--- config.mk ---
export PLATFORM = asap7
export DESIGN_NAME = montgomery_mmm_stream
export DESIGN_NICKNAME = d
export VERILOG_FILES = /design/src/rtl/montgomery_mmm_stream.sv
export SDC_FILE = /design/constraint.sdc
export NUM_CORES = 1
export LEC_CHECK = 0
export BUFFER_PORTS_ARGS = -buffer_cell BUFx3_ASAP7_75t_R
export CORE_AREA = 1 1 8.5 12.4
export CORNER = BC
export CTS_BUF_LIST = BUFx8_ASAP7_75t_R
export DETAILED_ROUTE_END_ITERATION = 6
export DIE_AREA = 0 0 9.5 13.4
export PLACE_DENSITY_LB_ADDON = 0.1
export SYNTH_ARGS = -nofsm -noshare
export SYNTH_HDL_FRONTEND = slang
export SYNTH_SLANG_ARGS = --single-unit
--- constraint.sdc ---
# times in ps, capacitances in fF
create_clock -name i_Clk -period 1025 [get_ports i_Clk]
set_input_delay 102.5 -clock i_Clk [delete_from_list [all_inputs] [get_ports i_Clk]]
set_output_delay 102.5 -clock i_Clk [all_outputs]
set_load 0.5 [all_outputs]
--- src/rtl/montgomery_mmm_stream.sv ---
// montgomery_mmm_stream
//
// Radix-2 bit-serial Montgomery modular multiplier with valid/ready handshakes.
// Computes P = A * B * 2^(-K_BITS) mod m. One bit of A is consumed per CALC
// cycle. A single conditional subtraction in CORR produces a fully reduced result.
// An even modulus skips the computation. It completes at once with o_Err set and
// a zero result.
//
// Parameters:
//   K_BITS    operand / modulus width (>= 2)
//   CNT_W     iteration counter width, derived from K_BITS
//
// Ports:
//   i_Clk      clock
//   i_Rst      asynchronous active-high reset
//   i_Valid    operand set on i_A / i_B / i_m is valid
//   o_Ready    block can accept operands (high only in IDLE)
//   i_A        multiplier, expected < m
//   i_B        multiplicand, expected < m
//   i_m        modulus, expected odd
//   o_P_final  result, stable while o_Done is high
//   o_Done     result valid, held until i_Ready
//   i_Ready    consumer accepts the result
//   o_Err      qualifies o_Done: captured modulus was even
module montgomery_mmm_stream #(
  parameter int unsigned K_BITS = 8,
  parameter int unsigned CNT_W  = $clog2(K_BITS)
) (
  input  logic              i_Clk,
  input  logic              i_Rst,
  input  logic              i_Valid,
  output logic              o_Ready,
  input  logic [K_BITS-1:0] i_A,
  input  logic [K_BITS-1:0] i_B,
  input  logic [K_BITS-1:0] i_m,
  output logic [K_BITS-1:0] o_P_final,
  output logic              o_Done,
  input  logic              i_Ready,
  output logic              o_Err
);

  typedef enum logic [1:0] {
    StIdle,
    StCalc,
    StCorr,
    StDone
  } state_e;

  state_e            state_q;
  logic [K_BITS-1:0] a_q;       // shifted right each iteration, LSB is the active bit
  logic [K_BITS-1:0] b_q;
  logic [K_BITS-1:0] m_q;
  logic [K_BITS:0]   p_q;       // one extra bit: P < 2m between iterations
  logic [CNT_W-1:0]  cnt_q;
  logic [K_BITS-1:0] result_q;
  logic              done_q;
  logic              err_q;
  logic              ready_q;

  // One Montgomery step. tau < 3m and Z < 4m, so K_BITS+2 bits hold both
  // without truncation before the shift.
  logic [K_BITS+1:0] tau;
  logic [K_BITS+1:0] z;
  logic [K_BITS:0]   p_next;
  logic              unused_z0;  // Z is always even, its LSB carries nothing

  always_comb begin
    tau    = {1'b0, p_q} + (a_q[0] ? {2'b00, b_q} : '0);
    z      = tau + (tau[0] ? {2'b00, m_q} : '0);
    p_next = z[K_BITS+1:1];
  end

  assign unused_z0 = z[0];

  // Final reduction. P < 2m, so one subtraction suffices and the reduced value
  // fits in K_BITS. The K_BITS-wide difference is therefore exact.
  logic              p_ge_m;
  logic [K_BITS-1:0] p_red;
  logic [K_BITS-1:0] p_corr;

  always_comb begin
    p_ge_m = (p_q >= {1'b0, m_q});
    p_red  = p_q[K_BITS-1:0] - m_q;
    p_corr = p_ge_m ? p_red : p_q[K_BITS-1:0];
  end

  always_ff @(posedge i_Clk or posedge i_Rst) begin
    if (i_Rst) begin
      state_q  <= StIdle;
      a_q      <= '0;
      b_q      <= '0;
      m_q      <= '0;
      p_q      <= '0;
      cnt_q    <= '0;
      result_q <= '0;
      done_q   <= 1'b0;
      err_q    <= 1'b0;
      ready_q  <= 1'b1;
    end else begin
      unique case (state_q)
        StIdle: begin
          if (i_Valid) begin
            ready_q <= 1'b0;
            if (i_m[0]) begin
              a_q     <= i_A;
              b_q     <= i_B;
              m_q     <= i_m;
              p_q     <= '0;
              cnt_q   <= '0;
              state_q <= StCalc;
            end else begin
              // An even modulus has no inverse of 2. Report the error immediately.
              result_q <= '0;
              err_q    <= 1'b1;
              done_q   <= 1'b1;
              state_q  <= StDone;
            end
          end
        end

        StCalc: begin
          p_q <= p_next;
          a_q <= a_q >> 1;
          // The counter parks at its terminal value instead of wrapping.
          if (cnt_q == CNT_W'(K_BITS - 1)) begin
            state_q <= StCorr;
          end else begin
            cnt_q <= cnt_q + 1'b1;
          end
        end

        StCorr: begin
          p_q      <= {1'b0, p_corr};
          result_q <= p_corr;
          err_q    <= 1'b0;
          done_q   <= 1'b1;
          state_q  <= StDone;
        end

        StDone: begin
          if (i_Ready) begin
            done_q  <= 1'b0;
            err_q   <= 1'b0;
            ready_q <= 1'b1;
            state_q <= StIdle;
          end
        end

        default: begin
          state_q <= StIdle;
        end
      endcase
    end
  end

  assign o_Ready   = ready_q;
  assign o_Done    = done_q;
  assign o_Err     = err_q;
  assign o_P_final = result_q;

endmodule
==> results of run 1 <==
==> per-layer routing <==
metal	global-route usage, %	vias to the layer above
M7	0	-
M3	21.6	187
M1	-	1408
M6	0	0
M5	4.49	0
M2	19.4	2025
M4	2.36	46
==> through the flow <==
stage | hold slack [ps] | instances
floorplan | 36.9 | 437
global placement | 38.1 | 536
detailed placement | 38.3 | 536
CTS | 38.7 | 544
global route | 39.4 | 544
finish | 38.5 | 544
==> worst paths after layout <==
| kind | from | end | slack, ps | cells past startpoint |
|---|---|---|---|---|
| hold / removal | o_P_final[7] | o_P_final[7] | 39 | 1 |
| min in group asynchronous | i_Rst | a_q[1] | 91 | 3 |
| max in group asynchronous | i_Rst | o_Ready | 876 | 3 |
| hold reg to reg | o_P_final[7] | o_P_final[7] | 39 | 1 |
| setup / recovery | a_q[0] | p_q[7] | 577 | 15 |
| setup reg to reg | a_q[0] | p_q[7] | 577 | 15 |
==> worst max-delay path, delay by kind of cell, from the launching register on <==
family,cells,cell delay [ps]
AO/OA/AOI/OAI,6,141
XOR/XNOR,1,28
adder cells (fa/ha/maj),3,76
buffers and inverters,1,7
flip-flops,1,90
AND/OR/NAND/NOR,4,89
==> cell families after synthesis <==
logic type	Yosys count	synth area share (%)
buffers and inverters	68	7.06
xor gates and xnor gates	27	8.21
DFF	49	35.0
other	1	0.0824
adders and majority gates	12	3.79
AOI/OAI and AO/OA	121	26.7
and+or+nand+nor	111	19.2
==> cell usage in the layout (no fill, tap or decap), types with 15 or more instances in the layout <==
| cell | n |
|---|---|
| AO21x1 | 25 |
| NOR2x1 | 21 |
| OA21x2 | 29 |
| OR2x2 | 19 |
| AND2x2 | 16 |
| NAND2x1 | 26 |
| OA211x2 | 15 |
| XNOR2x2 | 24 |
| INVx1 | 46 |
| TIEHIx1 | 49 |
| BUFx3 | 39 |
| DFFASRHQNx1 | 49 |
==> sequential cells by signal, summed over array words and instances (netlist names) <==
signal,cells
p_q,9
a_q,8
b_q,8
m_q,8
o_P_final,8
cnt_q,3
state_q,2
o_Done,1
o_Err,1
o_Ready,1
==> cells in the mapped netlist, types with 3 or more instances <==
cell and count:
BUFx3 4, MAJx2 6, OA22x2 3, OR4x1 5, FAx1 6, AND2x2 16, OAI21x1 14, AO21x1 25
NOR2x1 21, INVx1 46, XNOR2x2 24, OR2x2 19, AND4x1 3, BUFx2 17, OA211x2 15, OA21x2 29
OR3x1 9, OAI22x1 4, AND3x1 8, AO221x1 4, AO32x1 4, DFFASRHQNx1 49, AOI21x1 9, NAND2x1 26
==> cell type report <==
type	count	area, µm²	share of cell area [%]
repair buffers	39	3.41	5.65
clock buffers	5	0.875	1.45
flip-flops and latches	49	18.6	30.8
multi-input cells	271	30.7	50.9
tie cells	49	2.14	3.55
inverters	46	2.01	3.33
well taps	82	2.39	3.96
clock inverters	3	0.248	0.410
==> flow_metrics.tcl, run 1 <==
set metrics [dict create \
    status "finished clean" \
    grt_pass1_wl_um 1600 \
    drt_wl_total_um 974 \
    die_y_um 13.4 \
    syn_inst 389 \
    final_layout_size_suffix_gt1_share_pct 36.8 \
    clock_latency_ps 38 \
    cts-root-buf "BUFx8" \
    rsz0062_at_grt "false" \
    post-route-min-period_ps 448 \
    crit_arrival_ps 474 \
    critPathKind "register to register" \
    area_growth_pct 13.7 \
    die_w_um 9.50 \
    tns_ps 0 \
    slowest_stage "DFFASRHQNx1" \
    ys_ff_latch 49 \
    finalMaxSlewViolations 0 \
    place_area_um2 59.3 \
    dp_slack_ps 581 \
    worst_slack_ps 577 \
    synth.area.top_cells "DFFASRHQNx1 35%, XNOR2x2 7.2%, OA21x2 5.6%, NAND2x1 4.3%, AO21x1 4.1%" \
    rows 41 \
    drt_pre_antenna_iters 4 \
    start_kind "register" \
    die-area_um2 127 \
    dpl.hpwl_um 757 \
    viasPerCell 6.74 \
    fin_skew_ps 2.36 \
    synthFlopType "DFFASRHQNx1" \
    cts.sinks 49 \
    place.gp.congestion 0.615 \
    coreArea_um2 82.5 \
    seq_area_frac_synth_pct 35.0 \
    ios 39 \
    via_count 3666 \
    wl_m3_um 537 \
    cp_max_fo 20 \
    fillers 458 \
    numPortBuffers 38 \
    cts_made_buffers 5 \
    clkTransAtPathRegs_ps 15 \
    routed-wl-m4_um 74 \
    cts_hold_buf 0 \
    hold_viol 0 \
    cp-end-kind "register" \
    cts-htree-levels 2 \
    fin_nets 495 \
    netlist-cell-type-count 41 \
    hold_class "register to register" \
    critPathMaxStageDelay_ps 90 \
    routed.top_layer "M5" \
    setup_viol 0 \
    crit_chain "NOR2x1 -> OA33x2 -> XNOR2x2 -> OA22x2 -> NOR2x1 -> FAx1 -> AO21x1 -> AND4x1 -> OR5x1 -> OAI21x1 -> AO211x2 -> MAJx2 -> FAx1 -> OA211x2 -> INVx1" \
    antenna_cells 0 \
    slew_headroom_pct 50.2 \
    max_freq_mhz 2230 \
    finalCritPeriodShare_pct 43.7 \
    cts_tree "done" \
    yosys_warnings 1 \
    final_util_pct 73.2 \
    grt_usage_pct 9.83 \
    drtAntennaViolNets 0 \
    finalInstanceArea_um2 60.4 \
    required_ps 1050 \
    clockBufferDepth 2 \
    start_util_pct 64.4 \
    syn_area_um2 53.1 \
    overflow 0 \
    grt_pass1_vias 3515 \
    dr.first_iter.drc_count 61 \
    cts-resized-gates 0 \
    synth_top_cell_by_area "DFFASRHQNx1" \
    syn_area_per_cell_um2 0.137 \
    wl_m2_um 311 \
    drc 0 \
    postCtsSetupRepairBufs 0 \
    synth_top_area_share_pct 35.0 \
    worst_pin_slew_ps 159 \
    async_flop_share_pct 100 \
    wl_per_cell_um 1.79 \
    drv_cap 0 \
    grt_start_max_net_pins 50 \
]
Power of run 1 is left out: the tool's default activity adds up to more than one toggle a clock period on the data nets, which glitch-free logic cannot reach.
==> run 2, diff against run 1 <==
Settings changed: CORE_AREA 1 1 8.5 12.4 to 1 1 9.1 13.3, DIE_AREA 0 0 9.5 13.4 to 0 0 10.1 14.3.
Clock period 1025 ps to 400 ps, I/O delays scaled along.
==> run 2 against run 1 <==
Against the previous run:
- setup slack worse by 570 ps
- sequential share of layout area is 1.1 points lower
- first-iteration DRC count is 34% higher
==> flow_metrics.tcl, run 2 (synthesized netlist as in run 1, its figures left out) <==
set metrics [dict create \
    coreArea_um2 97.8 \
    largest_register "p_q" \
    antenna_cells 0 \
    drc 0 \
    drtAntennaViolNets 0 \
    cts-root-buf "BUFx8" \
    dr.first_iter.drc_count 82 \
    numPortBuffers 38 \
    instances_no_fill 574 \
    start_util_pct 54.3 \
    final_layout_size_suffix_gt1_share_pct 39.7 \
    final_cell_mix "61 x BUFx3, 49 x DFFASRHQNx1, 49 x TIEHIx1, 48 x INVx1, 29 x OA21x2" \
    start_kind "register" \
    overflow 0 \
    critPathMaxStageDelay_ps 52 \
    cp_max_fo 5 \
    status "finished clean" \
    timing.hold.ws_ps 14.0 \
    crit_chain "AO21x1 -> AND2x2 -> OA33x2 -> XNOR2x2 -> OA22x2 -> NOR2x2 -> FAx1 -> AO21x2 -> AND4x1 -> OR5x1 -> AOI211x1 -> AO211x2 -> MAJx2 -> FAx1 -> OA211x2 -> INVx1" \
    fillers 570 \
    viasPerCell 6.61 \
    slowest_stage "DFFASRHQNx1" \
    cts.sinks 49 \
    area_growth_pct 17.8 \
    hold_class "input pin to register" \
    cts_hold_buf 0 \
    required_ps 425 \
    cp_top_family "compound AO/OA/AOI/OAI gates" \
    grt_usage_pct 9.04 \
    fin_skew_ps 2.47 \
    wl_per_cell_um 1.77 \
    dpl.hpwl_um 792 \
    crit_arrival_ps 421 \
    clkTransAtPathRegs_ps 15 \
    finalInstanceArea_um2 62.5 \
    largest_reg_flops 9 \
    critPathBufInv 1 \
    drt_wl_total_um 1020 \
    clock_latency_ps 38 \
    finalMaxSlewViolations 0 \
    die-area_um2 144 \
    grt_pass1_wl_um 1690 \
    post-route-min-period_ps 397 \
    setup_viol 0 \
    die_y_um 14.3 \
    hold_viol 0 \
    layout_commonest_cell "BUFx3" \
    rsz0062_at_grt "true" \
    place.gp.congestion 0.600 \
    place_area_um2 61.0 \
    critPathKind "register to register" \
    fin_nets 517 \
    rows 45 \
    cts-htree-levels 2 \
    cts_tree "done" \
    dp.cells 561 \
    finalCritPeriodShare_pct 99.1 \
    die_w_um 10.1 \
    cp-end-kind "register" \
    grt_start_max_net_pins 29 \
    worst_pin_slew_ps 179 \
    drv_cap 0 \
    grt_pass1_vias 3765 \
    slew_headroom_pct 44.0 \
    final_util_pct 64.0 \
    cp_common_cell "FAx1" \
    max_freq_mhz 2520 \
    via_count 3796 \
    drt_pre_antenna_iters 4 \
    ios 39 \
    clockBufferDepth 2 \
    cts_made_buffers 5 \
]
-- run 2: layout make-up --
type	count	area (µm²)	share of cell area, %
Multi-Input combinational cell	271	30.8	49.3
Sequential cell	49	18.6	29.7
Timing Repair Buffer	61	5.34	8.53
Tap cell	90	2.62	4.20
Tie cell	49	2.14	3.43
Inverter	46	2.01	3.22
Clock buffer	5	0.875	1.40
Clock inverter	3	0.175	0.280
-- run 2: final timing paths --
path | startpoint | endpoint | slack, ps | depth (start not counted)
max | m_q[1] | p_q[7] | 3 | 16
min | i_B[5] | b_q[5] | 14 | 2
max reg2reg | m_q[1] | p_q[7] | 3 | 16
min reg2reg | a_q[5] | a_q[5] | 39 | 1
max in group asynchronous | i_Rst | o_P_final[6] | 271 | 3
min in group asynchronous | i_Rst | a_q[2] | 44 | 2
-- run 2: worst register-to-register path: cells and delay by family (launching register included) --
kind / cells / stage delay, ps
AO/OA/AOI/OAI: 7 / 155
adder cells (fa/ha/maj): 3 / 81
AND/OR/NAND/NOR: 4 / 68
flip-flops: 1 / 52
XOR/XNOR: 1 / 22
buffers and inverters: 1 / 6
-- run 2: stage by stage --
step                      setup TNS (ps)  setup WS, ps
final                                  0          3.43
after floorplan                    -2.63         -2.63
after global routing               -10.3         -10.3
after detailed placement               0          3.25
after CTS                              0          1.00
after global placement                 0          8.97
-- run 2: repair_timing --
| action | 4_1_cts | 5_1_grt |
|---|---|---|
| setup endpoints to repair | 0 | 1 |
| gates resized for setup | 0 | 1 |
| setup buffers | 0 | 5 |
-- run 2: metal layers --
metal / routed length (µm) / GRT usage [%] / part of all wire, %
M6: 0 / 0 / 0
M5: 47 / 3.53 / 4.6
M3: 566 / 20.3 / 56
M7: 0 / 0 / 0
M2: 339 / 17.7 / 33
M4: 64 / 1.98 / 6.3
Power of run 2 is left out for the same reason.
==> run 3, diff against run 2 <==
Settings changed: PLACE_DENSITY set to 0.84, PLACE_DENSITY_LB_ADDON 0.1 to not set.
==> run 3 against run 2 <==
Against the previous run:
- die area is the same
- sequential share of layout area grew 0.062 points
- via count fell by 0.29%
- largest cell class unchanged
- setup slack improved by 5.1 ps
- final area down 0.21%
- clock skew increased by 0.71 ps
- first-iteration DRC count is 4.9% lower
- critical path depth unchanged
- worst hold slack better by 0.73 ps
- final cell count fell by 0.70%
- clock-buffer cell count up 1
- sequential cell count did not move
==> flow_metrics.tcl, run 3 (synthesized netlist as in run 1, its figures left out) <==
set metrics [dict create \
    status "finished clean" \
    die-area_um2 144 \
    final_cell_mix "55 x BUFx3, 49 x DFFASRHQNx1, 49 x TIEHIx1, 46 x INVx1, 29 x OA21x2" \
    via_count 3785 \
    cts_made_buffers 5 \
    rsz0062_at_grt "true" \
    tns_ps 0 \
    place.gp.congestion 0.596 \
    clock_latency_ps 39 \
    grt_start_max_net_pins 30 \
    cp_top_family "compound AO/OA/AOI/OAI gates" \
    drv_cap 0 \
    timing.hold.ws_ps 14.7 \
    start_kind "register" \
    fillers 501 \
    numPortBuffers 38 \
    hold_class "input pin to register" \
    rows 45 \
    coreArea_um2 97.8 \
    routed-wl-m4_um 66 \
    rrSetupSlack_ps 9 \
    finalMaxSlewViolations 0 \
    viasPerCell 6.64 \
    wl_m2_um 301 \
    required_ps 424 \
    clockBufferDepth 2 \
    cts-root-buf "BUFx8" \
    die_w_um 10.1 \
    critPathKind "register to register" \
    grt_pass1_vias 3745 \
    antenna_cells 0 \
    cts-htree-levels 2 \
    area_growth_pct 17.5 \
    drt_pre_antenna_iters 4 \
    final_util_pct 63.8 \
    largest_register "p_q" \
    cp_max_fo 4 \
    finalCritPeriodShare_pct 97.9 \
    fin_nets 513 \
    regArea_um2 18.6 \
    dpl.hpwl_um 804 \
    grt_usage_pct 8.97 \
    critPathMaxStageDelay_ps 49 \
    hold_viol 0 \
    dr.first_iter.drc_count 78 \
    cts-resized-gates 0 \
    wl_per_cell_um 1.80 \
    layout_commonest_cell "BUFx3" \
    fin_skew_ps 3.18 \
    cp-end-kind "register" \
    wl_m3_um 603 \
    worst_pin_slew_ps 188 \
    largest_reg_flops 9 \
    cts.sinks 49 \
    ios 39 \
    clkTransAtPathRegs_ps 14 \
    final_layout_size_suffix_gt1_share_pct 39.4 \
    slowest_stage "DFFASRHQNx1" \
    drtAntennaViolNets 0 \
    start_util_pct 54.3 \
    cts_tree "done" \
    crit_arrival_ps 416 \
    die_y_um 14.3 \
    overflow 0 \
    max_freq_mhz 2550 \
    drc 0 \
    critPathBufInv 1 \
    drt_wl_total_um 1020 \
    multi_input_area_um2 30.7 \
    post-route-min-period_ps 391 \
    setup_viol 0 \
    crit_chain "MAJx2 -> NOR2x1 -> OA33x2 -> XNOR2x2 -> OA22x2 -> NOR2x1 -> FAx1 -> AO21x2 -> AND4x1 -> OR5x1 -> AOI221x1 -> AO211x2 -> MAJx2 -> FAx1 -> OA211x2 -> INVx1" \
    grt_pass1_wl_um 1670 \
    slew_headroom_pct 41.2 \
]
==> run 3: metrics by stage <==
| step | std cells | setup WS [ps] | instance area (µm²) |
|---|---|---|---|
| 6_report | 570 | 8.57 | 62.4 |
| 3_5_place_dp | 557 | 0.0965 | 60.8 |
| 5_1_grt | 570 | -1.13 | 62.4 |
| 3_3_place_gp | 557 | 9.04 | 60.8 |
| 4_1_cts | 567 | 1.08 | 62.2 |
| 2_1_floorplan | 437 | -2.63 | 55.3 |
==> run 3: cell type report <==
type,instances,share of cell area [%]
Tap cell,90,4.20
Tie cell,49,3.43
Clock buffer,6,1.68
Inverter,46,3.22
Multi-Input combinational cell,271,49.3
Clock inverter,2,0.257
Sequential cell,49,29.8
Timing Repair Buffer,57,8.18
==> run 3: layer usage <==
layer	GRT usage, %	share of wire, %	vias to the layer above
M7	0	0	-
M6	0	0	0
M5	3.64	5.1	0
M4	1.75	6.4	45
M3	21.7	59	182
M2	15.6	29	2114
M1	-	-	1444
==> run 3: worst paths after layout <==
check,from,cells past startpoint,to
worst min register to register,o_P_final[4],1,o_P_final[4]
worst min-delay path,i_B[5],2,b_q[5]
min in group asynchronous,i_Rst,2,m_q[0]
max in group asynchronous,i_Rst,3,o_Ready
worst max register to register,p_q[0],16,p_q[7]
worst max-delay path,p_q[0],16,p_q[7]
==> run 3: timing repair <==
item / in CTS / in global routing
pin swaps: 4 / 8
hold buffers: 0 / 0
gates cloned: 0 / 0
setup buffers: 2 / 3
endpoints found under the setup margin: 1 / 2
==> run 3: worst reg2reg max path, stage delays in order (launching register included) <==
cell and delay (ps):
DFFASRHQNx1 49, MAJx2 24, NOR2x1 7, OA33x2 31
XNOR2x2 21, OA22x2 18, NOR2x1 11, FAx1 22
AO21x2 27, AND4x1 14, OR5x1 38, AOI221x1 15
AO211x2 22, MAJx2 19, FAx1 29, OA211x2 25
INVx1 7
Power of run 3 is left out for the same reason.
